==> config.mk <==
export PLATFORM = ihp-sg13g2
export DESIGN_NAME = receptor_comandos_arduino
export DESIGN_NICKNAME = d
export VERILOG_FILES = /design/src/rtl/receptor_pkg.sv /design/src/rtl/uart_rx_serial.sv /design/src/rtl/receptor_comandos_arduino.sv
export SDC_FILE = /design/constraint.sdc
export NUM_CORES = 1
export LEC_CHECK = 0
export BUFFER_PORTS_ARGS = -buffer_cell sg13g2_buf_2
export CELL_PAD_IN_SITES_DETAIL_PLACEMENT = 0
export CELL_PAD_IN_SITES_GLOBAL_PLACEMENT = 1
export CORE_ASPECT_RATIO = 1.1
export CORE_MARGIN = 20
export CORE_UTILIZATION = 48
export CTS_BUF_LIST = sg13g2_buf_4 sg13g2_buf_8
export CTS_CLUSTER_SIZE = 5
export DETAILED_ROUTE_END_ITERATION = 12
export HOLD_SLACK_MARGIN = 0.12
export PLACE_DENSITY_LB_ADDON = 0.1
export REMOVE_ABC_BUFFERS = 1
export SETUP_SLACK_MARGIN = 0.3
export SYNTH_ARGS = -nofsm -noshare
export SYNTH_HDL_FRONTEND = slang
export SYNTH_SLANG_ARGS = --single-unit
export TNS_END_PERCENT = 20
==> constraint.sdc <==
create_clock -name clock -period 1.6 [get_ports clock]
set_input_delay 0.08 -clock clock [delete_from_list [all_inputs] [get_ports clock]]
set_output_delay 0.08 -clock clock [all_outputs]
set_load 0.005 [all_outputs]
==> src/rtl/receptor_pkg.sv <==
// Shared state codes and command opcodes for the Arduino command receiver.
// State PARIDADE exists only when RECEPTOR_PARIDADE_EN is defined (8E1 framing).
package receptor_pkg;

    typedef enum logic [2:0] {
        OCIOSO      = 3'd0,
        INICIO      = 3'd1,
        DADOS       = 3'd2,
        PARADA      = 3'd3,
        DECODIFICA  = 3'd4,
        ESPERA_IDLE = 3'd5
`ifdef RECEPTOR_PARIDADE_EN
        ,
        PARIDADE    = 3'd6
`endif
    } estado_t;

    localparam logic [3:0] OP_DIREITA  = 4'h1;
    localparam logic [3:0] OP_ESQUERDA = 4'h2;
    localparam logic [3:0] OP_ENTER    = 4'h3;
    localparam logic [3:0] OP_NOTA_ON  = 4'h4;
    localparam logic [3:0] OP_NOTA_OFF = 4'h5;
    localparam logic [3:0] OP_LIMPA    = 4'h6;

endpackage

==> src/rtl/uart_rx_serial.sv <==
// UART receiver: two-flop synchroniser, baud counter, framing FSM and shift register.
// Frame is 8N1, or 8E1 when RECEPTOR_PARIDADE_EN is defined.
module uart_rx_serial #(
    parameter int CLKS_PER_BIT = 16
) (
    input  logic       clock,
    input  logic       reset,
    input  logic       rx,
    output logic [7:0] byte_data,
    output logic       byte_valid,
    output logic       erro_quadro,
    output logic [2:0] db_estado
);
    import receptor_pkg::*;

    localparam int CNT_W = (CLKS_PER_BIT > 1) ? $clog2(CLKS_PER_BIT) : 1;
    localparam logic [CNT_W-1:0] CNT_FIM  = CNT_W'(CLKS_PER_BIT - 1);
    localparam logic [CNT_W-1:0] CNT_MEIO = CNT_W'(CLKS_PER_BIT / 2 - 1);

    estado_t          estado_q, estado_d;
    logic [CNT_W-1:0] cnt_q, cnt_d;
    logic [2:0]       bit_q, bit_d;
    logic [7:0]       shift_q, shift_d;
    logic [7:0]       dado_q, dado_d;
    logic             erro_q, erro_d;
    logic             rx_meta_q, rx_meta_d;
    logic             rx_s_q, rx_s_d;
    logic             rx_prev_q, rx_prev_d;
`ifdef RECEPTOR_PARIDADE_EN
    logic             par_err_q, par_err_d;
`endif

    // Synchroniser and edge-history flops reset to 1 so an idle line is not seen as a start.
    always_ff @(posedge clock or negedge reset) begin
        if (!reset) begin
            estado_q  <= OCIOSO;
            cnt_q     <= '0;
            bit_q     <= '0;
            shift_q   <= '0;
            dado_q    <= '0;
            erro_q    <= 1'b0;
            rx_meta_q <= 1'b1;
            rx_s_q    <= 1'b1;
            rx_prev_q <= 1'b1;
`ifdef RECEPTOR_PARIDADE_EN
            par_err_q <= 1'b0;
`endif
        end else begin
            estado_q  <= estado_d;
            cnt_q     <= cnt_d;
            bit_q     <= bit_d;
            shift_q   <= shift_d;
            dado_q    <= dado_d;
            erro_q    <= erro_d;
            rx_meta_q <= rx_meta_d;
            rx_s_q    <= rx_s_d;
            rx_prev_q <= rx_prev_d;
`ifdef RECEPTOR_PARIDADE_EN
            par_err_q <= par_err_d;
`endif
        end
    end

    always_comb begin
        estado_d  = estado_q;
        cnt_d     = cnt_q;
        bit_d     = bit_q;
        shift_d   = shift_q;
        dado_d    = dado_q;
        erro_d    = 1'b0;
        rx_meta_d = rx;
        rx_s_d    = rx_meta_q;
        rx_prev_d = rx_s_q;
`ifdef RECEPTOR_PARIDADE_EN
        par_err_d = par_err_q;
`endif

        case (estado_q)
            OCIOSO: begin
                cnt_d = '0;
                if (rx_prev_q && !rx_s_q) begin
                    estado_d = INICIO;
                end
            end
            INICIO: begin
                if (cnt_q == CNT_MEIO) begin
                    cnt_d    = '0;
                    bit_d    = '0;
                    estado_d = rx_s_q ? OCIOSO : DADOS;
                end else begin
                    cnt_d = cnt_q + 1'b1;
                end
            end
            DADOS: begin
                if (cnt_q == CNT_FIM) begin
                    cnt_d   = '0;
                    shift_d = {rx_s_q, shift_q[7:1]};
                    if (bit_q == 3'd7) begin
`ifdef RECEPTOR_PARIDADE_EN
                        estado_d = PARIDADE;
`else
                        estado_d = PARADA;
`endif
                    end else begin
                        bit_d = bit_q + 1'b1;
                    end
                end else begin
                    cnt_d = cnt_q + 1'b1;
                end
            end
`ifdef RECEPTOR_PARIDADE_EN
            PARIDADE: begin
                if (cnt_q == CNT_FIM) begin
                    cnt_d     = '0;
                    par_err_d = ^{shift_q, rx_s_q};
                    estado_d  = PARADA;
                end else begin
                    cnt_d = cnt_q + 1'b1;
                end
            end
`endif
            PARADA: begin
                if (cnt_q == CNT_FIM) begin
                    cnt_d = '0;
                    if (!rx_s_q) begin
                        // Line still low: wait for release so a break is not taken as a new start.
                        erro_d   = 1'b1;
                        estado_d = ESPERA_IDLE;
`ifdef RECEPTOR_PARIDADE_EN
                    end else if (par_err_q) begin
                        erro_d   = 1'b1;
                        estado_d = OCIOSO;
`endif
                    end else begin
                        dado_d   = shift_q;
                        estado_d = DECODIFICA;
                    end
                end else begin
                    cnt_d = cnt_q + 1'b1;
                end
            end
            DECODIFICA: begin
                estado_d = OCIOSO;
            end
            ESPERA_IDLE: begin
                if (rx_s_q) begin
                    estado_d = OCIOSO;
                end
            end
            default: begin
                estado_d = OCIOSO;
            end
        endcase
    end

    always_comb begin
        byte_valid  = (estado_q == DECODIFICA);
        byte_data   = dado_q;
        erro_quadro = erro_q;
        db_estado   = estado_q;
    end

endmodule

==> src/rtl/receptor_comandos_arduino.sv <==
// Arduino -> FPGA command receiver: UART deserialiser plus command decoder and held-note register.
// Define RECEPTOR_PARIDADE_EN to receive 8E1 frames instead of 8N1.
module receptor_comandos_arduino #(
    parameter int CLOCK_FREQ = 50_000_000,
    parameter int BAUD       = 9600,
    parameter int NUM_NOTAS  = 13
) (
    input  logic                 clock,
    input  logic                 reset,
    input  logic                 rx,
    output logic [NUM_NOTAS-1:0] botoes,
    output logic                 right_arrow_pressed,
    output logic                 left_arrow_pressed,
    output logic                 enter_pressed,
    output logic                 byte_valid,
    output logic [7:0]           byte_data,
    output logic                 erro_quadro,
    output logic [2:0]           db_estado
);
    import receptor_pkg::*;

    localparam int CLKS_PER_BIT = CLOCK_FREQ / BAUD;

    logic [NUM_NOTAS-1:0] botoes_q, botoes_d;
    logic [3:0]           op;
    logic [3:0]           arg;

    uart_rx_serial #(
        .CLKS_PER_BIT(CLKS_PER_BIT)
    ) u_rx (
        .clock      (clock),
        .reset      (reset),
        .rx         (rx),
        .byte_data  (byte_data),
        .byte_valid (byte_valid),
        .erro_quadro(erro_quadro),
        .db_estado  (db_estado)
    );

    assign op  = byte_data[7:4];
    assign arg = byte_data[3:0];

    always_ff @(posedge clock or negedge reset) begin
        if (!reset) begin
            botoes_q <= '0;
        end else begin
            botoes_q <= botoes_d;
        end
    end

    // Out-of-range note indices match no loop iteration and are ignored.
    always_comb begin
        botoes_d = botoes_q;
        if (byte_valid) begin
            case (op)
                OP_NOTA_ON: begin
                    for (int i = 0; i < NUM_NOTAS; i++) begin
                        if (int'(arg) == i) begin
                            botoes_d[i] = 1'b1;
                        end
                    end
                end
                OP_NOTA_OFF: begin
                    for (int i = 0; i < NUM_NOTAS; i++) begin
                        if (int'(arg) == i) begin
                            botoes_d[i] = 1'b0;
                        end
                    end
                end
                OP_LIMPA: begin
                    botoes_d = '0;
                end
                default: begin
                    botoes_d = botoes_q;
                end
            endcase
        end
    end

    always_comb begin
        botoes              = botoes_q;
        right_arrow_pressed = byte_valid && (op == OP_DIREITA);
        left_arrow_pressed  = byte_valid && (op == OP_ESQUERDA);
        enter_pressed       = byte_valid && (op == OP_ENTER);
    end

endmodule

Yosys cells after proc, flatten, opt, wreduce, memory -nomap -nowiden
Index checks and enable logic that the tools add are counted.
{"block": "totals", "regBits": 52, "word_cells": 157, "out_inout_bits": 29}
{"block": "classes", "muxes": 46, "add_sub_neg": 2, "n_reduce_logical": 28, "eq_ne": 59}
{"operator": "$pmux 13 s3", "n": 2}
{"operator": "$reduce_and 4->1", "n": 14}
{"operator": "$ne 2x2->1 const B", "n": 27}
{"operator": "$eq 4x4->1 const B", "n": 8}
{"operator": "$mux 1", "n": 30}
{"operator": "$mux 3", "n": 9}
{"operator": "$mux 13", "n": 2}
{"operator": "$eq 4x3->1 const B", "n": 6}
{"operator": "$pmux 3 s5", "n": 1}
{"operator": "$add 13x1->13 const B", "n": 1}
{"operator": "$eq 13x12->1 const B", "n": 1}
{"operator": "$eq 13x13->1 const B", "n": 1}
{"operator": "$eq 4x2->1 const B", "n": 3}
{"operator": "$ne 2x1->1 const B", "n": 6}
{"operator": "$eq 3x3->1 const B", "n": 3}
{"operator": "$eq 3x2->1 const B", "n": 2}
{"operator": "$pmux 3 s2", "n": 1}
{"operator": "$reduce_and 6->1", "n": 1}
{"operator": "$reduce_bool 3->1", "n": 2}
{"operator": "$eq 4x1->1 const B", "n": 1}
{"operator": "$logic_and 1x1->1", "n": 4}
{"operator": "$logic_not 4->1", "n": 1}
{"operator": "$add 3x1->3 const B", "n": 1}
{"operator": "$eq 3x1->1 const B", "n": 1}
{"operator": "7 further kinds", "n": 7}

Longest topological paths before layout
Gate-level depths: netlist of the first run.
{"block": "depth", "ltp_word": 4, "ltp_mapped": 7, "mapped_depth_nobuf": 5}

Cells and area by module
From an unflattened synthesis of the first run, not the netlist that was laid out.
{"block": "unflattened", "cells_unflattened": 270, "hier_area_um2": 4944.1}
{"module": "uart_rx_serial", "cells_each": 196, "area_each_um2": 3596.0, "seq_area_each_um2": 1910.6, "n_inst": 1}
{"module": "receptor_comandos_arduino", "cells_each": 74, "area_each_um2": 1348.1, "seq_area_each_um2": 636.9, "n_inst": 1}

Worst setup path before layout of the first run
OpenSTA, ideal clock, no wires.
{"block": "synth_timing", "kind": "reg-to-reg", "start": "register u_rx.cnt_q[0]", "end": "register u_rx.shift_q[0]", "t_arrival_ns": 1.149, "setup_time_ns": 0.122, "slack_ns": 0.329, "path_buffers": 0, "synth_period_minus_slack_ns": 1.271, "stages_incl_launch_ff": 6, "t_required_ns": 1.478, "path_cell_list": "dfrbpq_1 nand3_1 nor4_2 nand2_2 nor3_2 mux2_1"}
{"block": "synth_between", "elab_chain_cells": 2}
{"item": "from (decl)", "line": "uart_rx_serial.sv:21", "rtl": "logic [CNT_W-1:0] cnt_q, cnt_d;"}
{"item": "from (signal assigned)", "line": "uart_rx_serial.sv:50", "rtl": "cnt_q <= cnt_d;"}
{"item": "$eq 13x13->1", "line": "uart_rx_serial.sv:95", "rtl": "if (cnt_q == CNT_FIM) begin"}
{"item": "$reduce_and 2->1 (no line)"}
{"item": "to (signal assigned)", "line": "uart_rx_serial.sv:52", "rtl": "shift_q <= shift_d;"}
{"item": "to (decl)", "line": "uart_rx_serial.sv:23", "rtl": "logic [7:0] shift_q, shift_d;"}
No other way between the ends.
A chain may end at the register's enable or synchronous reset.

Final worst setup path of the first run
{"block": "layout_timing", "start": "register u_rx.cnt_q[8]", "end": "register u_rx.dado_q[2] (netlist: u_rx.byte_data[2])"}
{"block": "layout_between", "elab_chain_cells": 2}
{"item": "$eq 13x13->1", "line": "uart_rx_serial.sv:123", "rtl": "if (cnt_q == CNT_FIM) begin"}
{"item": "$reduce_and 3->1 (no line)"}
{"item": "to (signal assigned)", "line": "uart_rx_serial.sv:53", "rtl": "dado_q <= dado_d;"}
{"item": "to (decl)", "line": "uart_rx_serial.sv:24", "rtl": "logic [7:0] dado_q, dado_d;"}
No other way between the ends.

==> flow_summary.toml, run 1 <==
[sta]
setup-violations-final = 0
final.setup_skew_ns = 0.00241
final_min_period_over_clock_period_pct = 81.8
max-slew-margin-rel_pct = 88.4
setup_total_negative_slack_ns = 0
hold_viol = 0
final_critical_period_ns = 1.31
hold-worst-slack_ns = 0.197
fanout_violations = 0
final_max_slew_viol_count = 0
clock.fmax_ghz = 0.764
transition_time_at_the_pin_with_the_least_slew_margin_ns = 0.291
rsz0062_at_grt = "true"

[die]
floorplan.rows = 26
dieArea_um2 = 19200
taps = 0
area_of_the_core_region_um2 = 9200
start_util_pct = 50.7
chipWidth_um = 134
ioPinCount = 32
die_y_extent_um = 143

[finish]
drive_gt1_share_pct = 19.3
diodes = 0
count_of_non_filler_cells_in_the_finished_layout = 316
mostFrequentLayoutCell = "dfrbpq_1"
syn2layout_area_growth_pct = 14.4
design.final.nets = 317
post_route_design_area_um2 = 5330
most-common-layout-cells = "49 x dfrbpq_1, 34 x buf_2, 30 x mux2_1, 25 x buf_1"

[setup_path]
critPathCaptureType = "flip-flop"
rrSetupSlack_ns = 0.29
worst-path-stages = 5
critical_path.max_fanout = 8
regToRegEndpoint = "u_rx.byte_data[2]$_DFFE_PN0P_"
worst-endpoint-arrival_ns = 1.42
cp_num_buf_inv = 0
startpoint_type = "flip-flop"
critPathRequiredTime_ns = 1.71
critical_path_class = "reg -> reg"
crit_path_cell_trace = "or2_2 > nor4_1 > nand2_2 > or4_1 > mux2_1"
crit_slowest_cell = "or4_1"
critical-path-top-delay-family = "simple AND/OR/NAND/NOR gates"
crit-reg2reg-launch = "u_rx.cnt_q[8]$_DFFE_PN0P_"
timing.reg2reg.worst_path_depth = 5
slowest_delay_ns = 0.33

[flow_run]
max_cap_viol_count = 0

[logic_synthesis]
ys_seq_elements = 52
synth_area_per_cell_um2 = 18.9
cell_area_after_synthesis_um2 = 4660
synth.distinct_cells = 31
dominantRegCellSynth = "dfrbpq_1"
synth_sequential_area_ratio_pct = 54.7
syn-instance-count = 247
yosysWarningCount = 1

[placed_design]
numPortBuffers = 31
dpl.hpwl_um = 5740
placed_cells_incl_taps = 289
finalWeightedCongestion = 0.490
dpl-instance-area_um2 = 5000

[min_path]
min-delay-start = "u_rx.rx_meta_q$_DFF_PN1_"
worst_hold_path.endpoint = "u_rx.rx_prev_d$_DFF_PN1_"
worstHoldPathType = "reg -> reg"
whs_path_depth = 0

[clock_network]
tritoncts = "done"
cts_root_buf = "buf_4"
cts_made_buffers = 9
clockBufferDepth = 2
clock_sinks = 52
cts-htree-levels = 3
insertion_delay_ns = 0.23
clk_transition_reported_paths_ns = 0.05

[detailed_routing]
drtAntennaViolNets = 0
remaining_drc_errors = 0
wl_um = 7710
routedWlPerCell_um = 24.4
dr_total_vias = 1899
firstDrtPassIters = 4
detail_route.vias_per_cell = 6.01
drt_iter0_drc = 76

[grt]
grt_start_max_net_pins = 9
number_of_antenna_violations_at_the_first_check_in_global_routing = 0
first_global_vias = 1926
globalRoute.totalOverflow = 0
gr-usage-all-layers_pct = 5.67
grt_first_pass_wirelength_um = 12100

[pwr]
peakVddDrop_mv = 4.03
report.power.total_mw = 2.64
power_density_nw_per_um2 = 494
p_leak_nw = 266

[outcome]
outcome = "complete, no violations"
-- flip-flops by register name, indices dropped and copies added (netlist names) --
name,flops
u_rx.shift_q,8
u_rx.rx_meta_q,1
u_rx.db_estado,3
u_rx.byte_data,8
u_rx.rx_prev_d,1
botoes,13
u_rx.erro_quadro,1
u_rx.rx_prev_q,1
u_rx.bit_q,3
u_rx.cnt_q,13
-- stage by stage --
step,setup WS [ns],utilization (%)
finish,0.291,58.0
global route,0.175,58.0
CTS,0.279,56.5
detailed placement,0.206,54.4
global placement,0.197,54.4
floorplan,0.329,-
-- final cells by class --
class / instances / area, µm²
Multi-Input combinational cell: 179 / 2020
Clock buffer: 9 / 131
Sequential cell: 52 / 2550
Fill cell: 493 / 3870
Inverter: 9 / 49.0
Clock inverter: 4 / 21.8
Timing Repair Buffer: 63 / 561
-- cell families after synthesis --
logic type	Yosys count	share of synthesized area, %
AO/OA/AOI/OAI	29	5.96
XOR/XNOR	10	3.12
multiplexers	31	12.1
AND/OR/NAND/NOR	109	21.5
buffers and inverters	16	2.61
flip-flops	52	54.7
-- worst reg2reg max path: stages (launching register included) --
cell	delay (ns)
dfrbpq_1	0.22
or2_2	0.17
nor4_1	0.15
nand2_2	0.14
or4_1	0.33
mux2_1	0.18
-- per-layer routing --
layer	wire (µm)	vias up	track usage, %
Metal5	0	-	0
Metal4	135	0	0
Metal3	3400	22	8.84
Metal2	4180	848	14.6
Metal1	-	1029	-
-- cell usage after synthesis (all sizes together), types with 7 or more instances --
cell type  number  area share, %
inv             9            1.1
nand3          12            2.3
nand2b          8            1.6
a21oi          17            3.3
nor3            8            1.7
buf             7            1.6
dfrbpq         52             55
nor2b           8            1.6
mux2           31             12
o21ai           8            1.6
nand2          25            4.0
nor2           24            3.7
nor4            9            3.0
-- power breakdown --
| group | internal [mW] | switching [mW] | total (mW) |
|---|---|---|---|
| registers | 1.87 | 0.0632 | 1.93 |
| logic | 0.0985 | 0.113 | 0.212 |
| clock network | 0.215 | 0.276 | 0.491 |
-- timing repair --
item,CTS,global route
resized for setup,1,9
hold buffers,2,0
hold endpoints to repair,4,0
endpoints found under the setup margin,12,42
pin swaps,2,8
setup buffers,1,11
-- how the worst max path moves through the flow --
stage	from	endpoint	slack, ns
global route	u_rx.cnt_q[8]$_DFFE_PN0P_	u_rx.byte_data[2]$_DFFE_PN0P_	0.18
floorplan	u_rx.cnt_q[0]$_DFFE_PN0P_	u_rx.shift_q[0]$_DFFE_PN0P_	0.33
finish	u_rx.cnt_q[8]$_DFFE_PN0P_	u_rx.byte_data[2]$_DFFE_PN0P_	0.29
CTS	u_rx.cnt_q[0]$_DFFE_PN0P_	u_rx.bit_q[2]$_DFFE_PN0P_	0.28
detailed placement	u_rx.cnt_q[0]$_DFFE_PN0P_	u_rx.bit_q[2]$_DFFE_PN0P_	0.21
global placement	u_rx.cnt_q[0]$_DFFE_PN0P_	u_rx.bit_q[2]$_DFFE_PN0P_	0.20
Note: power is estimated with default switching activity, not from simulation.
==> run 2, diff against run 1 <==
--- a/config.mk
+++ b/config.mk
@@ -5,12 +5,13 @@
 export SDC_FILE = /design/constraint.sdc
 export NUM_CORES = 1
 export LEC_CHECK = 0
+export ABC_AREA = 1
 export BUFFER_PORTS_ARGS = -buffer_cell sg13g2_buf_2
 export CELL_PAD_IN_SITES_DETAIL_PLACEMENT = 0
 export CELL_PAD_IN_SITES_GLOBAL_PLACEMENT = 1
 export CORE_ASPECT_RATIO = 1.1
 export CORE_MARGIN = 20
-export CORE_UTILIZATION = 48
+export CORE_UTILIZATION = 47
 export CTS_BUF_LIST = sg13g2_buf_4 sg13g2_buf_8
 export CTS_CLUSTER_SIZE = 5
 export DETAILED_ROUTE_END_ITERATION = 12
==> constraint.sdc (replaced) <==
create_clock -name clock -period 1.3 [get_ports clock]
set_input_delay 0.065 -clock clock [delete_from_list [all_inputs] [get_ports clock]]
set_output_delay 0.065 -clock clock [all_outputs]
set_load 0.005 [all_outputs]
==> run 2 against run 1 <==
Routed wire length increased by 11%. Cell area up 7.5%. Utilization rose by 0.83 points. Non-clock buffer count is 23 higher.
==> flow_summary.toml, run 2 <==
[finish]
drive_gt1_share_pct = 25.0
most-common-layout-cells = "64 x nand2_1, 43 x buf_2, 42 x dfrbpq_1, 39 x inv_1, 38 x buf_1"
mostFrequentLayoutCell = "nand2_1"
design.final.nets = 405
diodes = 0
nFillCells = 543
post_route_design_area_um2 = 5730
total_area_of_multi_input_combinational_cells_um2 = 2000
layout.core_utilization_pct = 58.8
area_occupied_by_registers_um2 = 2570
syn2layout_area_growth_pct = 21.0
count_of_non_filler_cells_in_the_finished_layout = 404

[die]
area_of_the_core_region_um2 = 9750
floorplan.rows = 27
dieArea_um2 = 19700
ioPinCount = 32
die_y_extent_um = 145
chipWidth_um = 136
start_util_pct = 48.6
taps = 0

[logic_synthesis]
synth_compound_area_share_pct = 8.54
synth_area_per_cell_um2 = 15.2
cell_area_after_synthesis_um2 = 4740
synth_sequential_area_ratio_pct = 53.8
dominantRegCellSynth = "dfrbpq_1"
synthMuxAreaShare_pct = 4.98
synth_top_cells_by_area = "dfrbpq_1 54%, nand2_1 11%, o21ai_1 6.7%"
synth.distinct_cells = 24
yosysTopAreaCell = "dfrbpq_1"
ys_seq_elements = 52
synth_xor_xnor_area_share_pct = 0.306
syn-instance-count = 312
post-synth-top-area-fraction_pct = 53.8
yosys-top-cells-count = "73 x nand2_1, 52 x dfrbpq_1, 44 x inv_1"
yosysWarningCount = 1
synth_comb_area_leader = "simple AND/OR/NAND/NOR gates"
post-synth-top-count-cell = "nand2_1"
fraction_of_the_mapped_netlist_area_in_simple_logic_gates_pct = 25.7

[sta]
hold-worst-slack_ns = 0.200
setup_ws_ns = 0.147
rsz0062_at_grt = "true"
fanout_violations = 0
setup-violations-final = 0
final_critical_period_ns = 1.15
final_max_slew_viol_count = 0
hold_viol = 0
max-slew-margin-rel_pct = 89.1
clock.fmax_ghz = 0.867
final.setup_skew_ns = 0.00723
setup_total_negative_slack_ns = 0
final_min_period_over_clock_period_pct = 88.7
transition_time_at_the_pin_with_the_least_slew_margin_ns = 0.273

[clock_network]
clockBufferDepth = 2
clk_transition_reported_paths_ns = 0.05
cts_made_buffers = 9
clock_sinks = 52
cts_root_buf = "buf_4"
tritoncts = "done"
insertion_delay_ns = 0.24
cts-htree-levels = 3

[placed_design]
dpl-instance-area_um2 = 5130
post-place-ws_ns = 0.0543
finalWeightedCongestion = 0.487
placed_cells_incl_taps = 360
numPortBuffers = 31
dpl.hpwl_um = 6140

[pwr]
sw_frac_of_total_pct = 22.4
seq_power_share_pct = 65.0
power_density_nw_per_um2 = 633
peakVddDrop_mv = 5.10
internal_power_mw = 2.81
pwr-share-clk_pct = 16.8
power.switching_uw = 814
share_comb_of_total_power_pct = 18.2
p_leak_nw = 274
report.power.total_mw = 3.63

[detailed_routing]
remaining_drc_errors = 0
detail_route.vias_per_cell = 5.67
drt_iter0_drc = 118
drtAntennaViolNets = 0
routedWlPerCell_um = 21.2
wl_um = 8580
dr_total_vias = 2291
firstDrtPassIters = 4

[outcome]
outcome = "complete, no violations"

[grt]
number_of_antenna_violations_at_the_first_check_in_global_routing = 0
grtUsagemetal3_pct = 9.87
gr-usage-all-layers_pct = 6.04
grt-busiest-layer = "Metal2"
grt_start_max_net_pins = 9
metal4_usage_pct = 0.0696
globalRoute.totalOverflow = 0
grt_first_pass_wirelength_um = 13300
first_global_vias = 2275
routing_usage_on_metal2_pct = 14.7

[setup_path]
rrSetupSlack_ns = 0.15
critPathRequiredTime_ns = 1.42
worst-endpoint-arrival_ns = 1.27
startpoint_type = "flip-flop"
critical_path.max_fanout = 4
critPathCaptureType = "flip-flop"
critical_path_class = "reg -> reg"

[flow_run]
max_cap_viol_count = 0

[min_path]
worstHoldPathType = "reg -> reg"
==> run 2: changes by cell type after synthesis, sizes merged, moves of 3 or more <==
| cell | delta |
|---|---|
| xnor2 | -3 |
| a21oi | -9 |
| xor2 | -6 |
| inv | +36 |
| mux2 | -18 |
| o21ai | +27 |
| or2 | -3 |
| nor2 | +3 |
| nand4 | +6 |
| nand2b | -5 |
| nand2 | +49 |
| nor3 | +9 |
| nor2b | -6 |
| nor4 | -6 |
==> run 2: final timing paths <==
path / start / endpoint / cells after the start
max: u_rx.cnt_q[2]$_DFFE_PN0P_ / u_rx.cnt_q[12]$_DFFE_PN0P_ / 7
min: u_rx.rx_meta_q$_DFF_PN1_ / u_rx.rx_prev_d$_DFF_PN1_ / 0
max reg2reg: u_rx.cnt_q[2]$_DFFE_PN0P_ / u_rx.cnt_q[12]$_DFFE_PN0P_ / 7
min reg2reg: u_rx.rx_meta_q$_DFF_PN1_ / u_rx.rx_prev_d$_DFF_PN1_ / 0
max in group asynchronous: reset / u_rx.cnt_q[7]$_DFFE_PN0P_ / 4
min in group asynchronous: reset / u_rx.shift_q[2]$_DFFE_PN0P_ / 2
==> run 2: kinds of logic (layout without fill, tap and decap cells) <==
family / Yosys count / in the layout
AO/OA/AOI/OAI: 44 / 44
flip-flops: 52 / 52
multiplexers: 13 / 13
buffers and inverters: 52 / 144
AND/OR/NAND/NOR: 150 / 150
XOR/XNOR: 1 / 1
==> run 2: layout make-up <==
cell class | count | area share (%)
clock inverter | 4 | 0.380
inverter | 45 | 4.65
sequential | 52 | 44.8
timing repair buffer | 86 | 13.1
multi-input combinational | 208 | 34.8
clock buffer | 9 | 2.28
==> run 2: what timing repair did <==
action	in CTS	in global routing
hold buffers	2	0
setup buffers	13	16
cloned	0	0
pin swaps	6	11
endpoints found under the hold margin	4	0
setup endpoints to repair	50	53
resized for setup	17	33
==> run 2: critical path: stages (launching register included) <==
cell and delay, ns:
dfrbpq_2 0.20, nand3_1 0.09, buf_4 0.10, nor2_2 0.07, nand3_1 0.18, nor3_2 0.19, nand3_1 0.12, a21oi_1 0.08
==> run 2: power by group through the flow <==
| stage | registers [mW] | logic [mW] | clock network [mW] |
|---|---|---|---|
| floorplan | 2.37 | 0.335 | 0 |
| global placement | 2.39 | 0.495 | 0 |
| detailed placement | 2.39 | 0.498 | 0 |
| CTS | 2.36 | 0.548 | 0.634 |
| global route | 2.36 | 0.733 | 0.700 |
| finish | 2.36 | 0.658 | 0.610 |
==> run 2: layer usage <==
layer	share of wire, %	routed length (µm)
Metal5	0	0
Metal4	2.3	199
Metal2	55	4700
Metal3	43	3680
==> run 3, diff against run 2 <==
--- a/config.mk
+++ b/config.mk
@@ -5,13 +5,13 @@
 export SDC_FILE = /design/constraint.sdc
 export NUM_CORES = 1
 export LEC_CHECK = 0
-export ABC_AREA = 1
+export ABC_AREA = 0
 export BUFFER_PORTS_ARGS = -buffer_cell sg13g2_buf_2
 export CELL_PAD_IN_SITES_DETAIL_PLACEMENT = 0
 export CELL_PAD_IN_SITES_GLOBAL_PLACEMENT = 1
-export CORE_ASPECT_RATIO = 1.1
+export CORE_ASPECT_RATIO = 0.8
 export CORE_MARGIN = 20
-export CORE_UTILIZATION = 47
+export CORE_UTILIZATION = 48
 export CTS_BUF_LIST = sg13g2_buf_4 sg13g2_buf_8
 export CTS_CLUSTER_SIZE = 5
 export DETAILED_ROUTE_END_ITERATION = 12
==> run 3 against run 2 <==
Critical path depth stayed put. First-iteration DRC count is 12% lower. Sequential power hardly changed. Critical endpoint is now u_rx.byte_data[2]$_DFFE_PN0P_.
==> flow_summary.toml, run 3 (synthesis gave the netlist of run 1 again) <==
[outcome]
outcome = "complete, no violations"

[setup_path]
crit_slowest_cell = "dfrbpq_2"
crit_path_cell_trace = "nand3_1 > buf_2 > nor4_2 > nand2_2 > or4_1 > buf_8 > mux2_1"
slowest_delay_ns = 0.20
critical-path-top-delay-family = "simple AND/OR/NAND/NOR gates"
timing.reg2reg.worst_path_depth = 7
critical_path.startpoint = "u_rx.cnt_q[2]$_DFFE_PN0P_"
critPathCaptureType = "flip-flop"
critPathRequiredTime_ns = 1.42
crit-reg2reg-launch = "u_rx.cnt_q[2]$_DFFE_PN0P_"
rrSetupSlack_ns = 0.11
regToRegEndpoint = "u_rx.byte_data[2]$_DFFE_PN0P_"
worst-endpoint-arrival_ns = 1.31
worst-path-stages = 7
critical_path_class = "reg -> reg"
startpoint_type = "flip-flop"
critical_path.max_fanout = 8
cp_num_buf_inv = 2
termination_of_the_worst_setup_path = "u_rx.byte_data[2]$_DFFE_PN0P_"

[flow_run]
max_cap_viol_count = 0

[clock_network]
cts_root_buf = "buf_4"
insertion_delay_ns = 0.24
cts-htree-levels = 3
tritoncts = "done"
cts_made_buffers = 9
clock_sinks = 52
clk_transition_reported_paths_ns = 0.05
clockBufferDepth = 2

[sta]
setup_total_negative_slack_ns = 0
max-slew-margin-rel_pct = 91.6
final_critical_period_ns = 1.19
hold_viol = 0
final_min_period_over_clock_period_pct = 91.7
clock.fmax_ghz = 0.839
final_max_slew_viol_count = 0
rsz0062_at_grt = "true"
transition_time_at_the_pin_with_the_least_slew_margin_ns = 0.210
setup-violations-final = 0
final.setup_skew_ns = 0.00769
hold-worst-slack_ns = 0.198
fanout_violations = 0

[pwr]
p_leak_nw = 252
peakVddDrop_mv = 5.78
power_density_nw_per_um2 = 598
report.power.total_mw = 3.33

[grt]
grt_start_max_net_pins = 9
number_of_antenna_violations_at_the_first_check_in_global_routing = 0
gr-usage-all-layers_pct = 5.92
first_global_vias = 2068
globalRoute.totalOverflow = 0
grt_first_pass_wirelength_um = 12700

[detailed_routing]
routedWlPerCell_um = 24.0
wl_um = 8050
drtAntennaViolNets = 0
drt_iter0_drc = 104
dr_total_vias = 1944
detail_route.vias_per_cell = 5.79
firstDrtPassIters = 4
remaining_drc_errors = 0
metal4_length_um = 40
metal3WireLength_um = 3810
wl_metal2_um = 4200

[die]
dieArea_um2 = 19200
floorplan.rows = 22
die_y_extent_um = 128
ioPinCount = 32
taps = 0
start_util_pct = 51.0
chipWidth_um = 150
area_of_the_core_region_um2 = 9140

[placed_design]
dpl.hpwl_um = 5770
finalWeightedCongestion = 0.493
numPortBuffers = 31

[finish]
design.final.nets = 337
syn2layout_area_growth_pct = 19.6
layout.core_utilization_pct = 61.0
drive_gt1_share_pct = 26.2
most-common-layout-cells = "44 x buf_2, 42 x dfrbpq_1, 32 x buf_1, 30 x mux2_1, 24 x nand2_1"
mostFrequentLayoutCell = "buf_2"
nFillCells = 479
diodes = 0

[min_path]
worstHoldPathType = "reg -> reg"
-- run 3: cell types whose count changed in the layout (fill, tap and decap cells not counted), sizes merged, moves of 6 or more --
cell	previous run	this run
a21oi	8	17
mux2	13	31
nor2b	2	8
nor4	3	9
o21ai	35	8
xor2	0	6
nand4	8	2
nand2	74	25
inv	49	13
nor3	17	8
-- run 3: layout make-up --
| cell class | instances | area, µm² | share of cell area [%] |
|---|---|---|---|
| inverters | 9 | 50.8 | 0.911 |
| repair buffers | 83 | 755 | 13.5 |
| clock buffers | 9 | 131 | 2.34 |
| clock inverters | 4 | 21.8 | 0.391 |
| multi-input cells | 179 | 2050 | 36.8 |
| flip-flops and latches | 52 | 2570 | 46.0 |
-- run 3: what timing repair did --
action | CTS | global route
setup buffers | 12 | 4
hold endpoints to repair | 7 | 0
hold buffers | 2 | 0
endpoints found under the setup margin | 50 | 50
resized for setup | 20 | 11
pin swaps | 12 | 10
-- run 3: metrics by stage --
stage               instances  worst slack (ns)  instance area [µm²]
finish                    336             0.108                 5570
detailed placement        305            0.0705                 5150
floorplan                 240            0.0291                 4590
global placement          305            0.0719                 5150
CTS                       332             0.140                 5510
global route              336            0.0534                 5570
-- run 3: metal layers --
metal | track usage, % | vias to the layer above | share of wire (%)
Metal5 | 0 | - | 0.062
Metal3 | 10.7 | 16 | 47
Metal4 | 0.0245 | 2 | 0.50
Metal1 | - | 1074 | -
Metal2 | 13.2 | 852 | 52
-- run 3: report_power, final --
part | internal (mW) | switching, mW
sequential | 2.31 | 0.0673
clock | 0.265 | 0.363
combinational | 0.157 | 0.169
total | 2.73 | 0.600
-- run 3: worst min-delay path by stage --
stage	slack, ns	startpoint	cells after the start	to
final	0.20	u_rx.rx_meta_q$_DFF_PN1_	0	u_rx.rx_prev_d$_DFF_PN1_
after global routing	0.21	u_rx.rx_meta_q$_DFF_PN1_	0	u_rx.rx_prev_d$_DFF_PN1_
after detailed placement	0.18	rx	2	u_rx.rx_meta_q$_DFF_PN1_
after floorplan	0.12	rx	1	u_rx.rx_meta_q$_DFF_PN1_
after CTS	0.20	u_rx.rx_meta_q$_DFF_PN1_	0	u_rx.rx_prev_d$_DFF_PN1_
after global placement	0.17	rx	2	u_rx.rx_meta_q$_DFF_PN1_
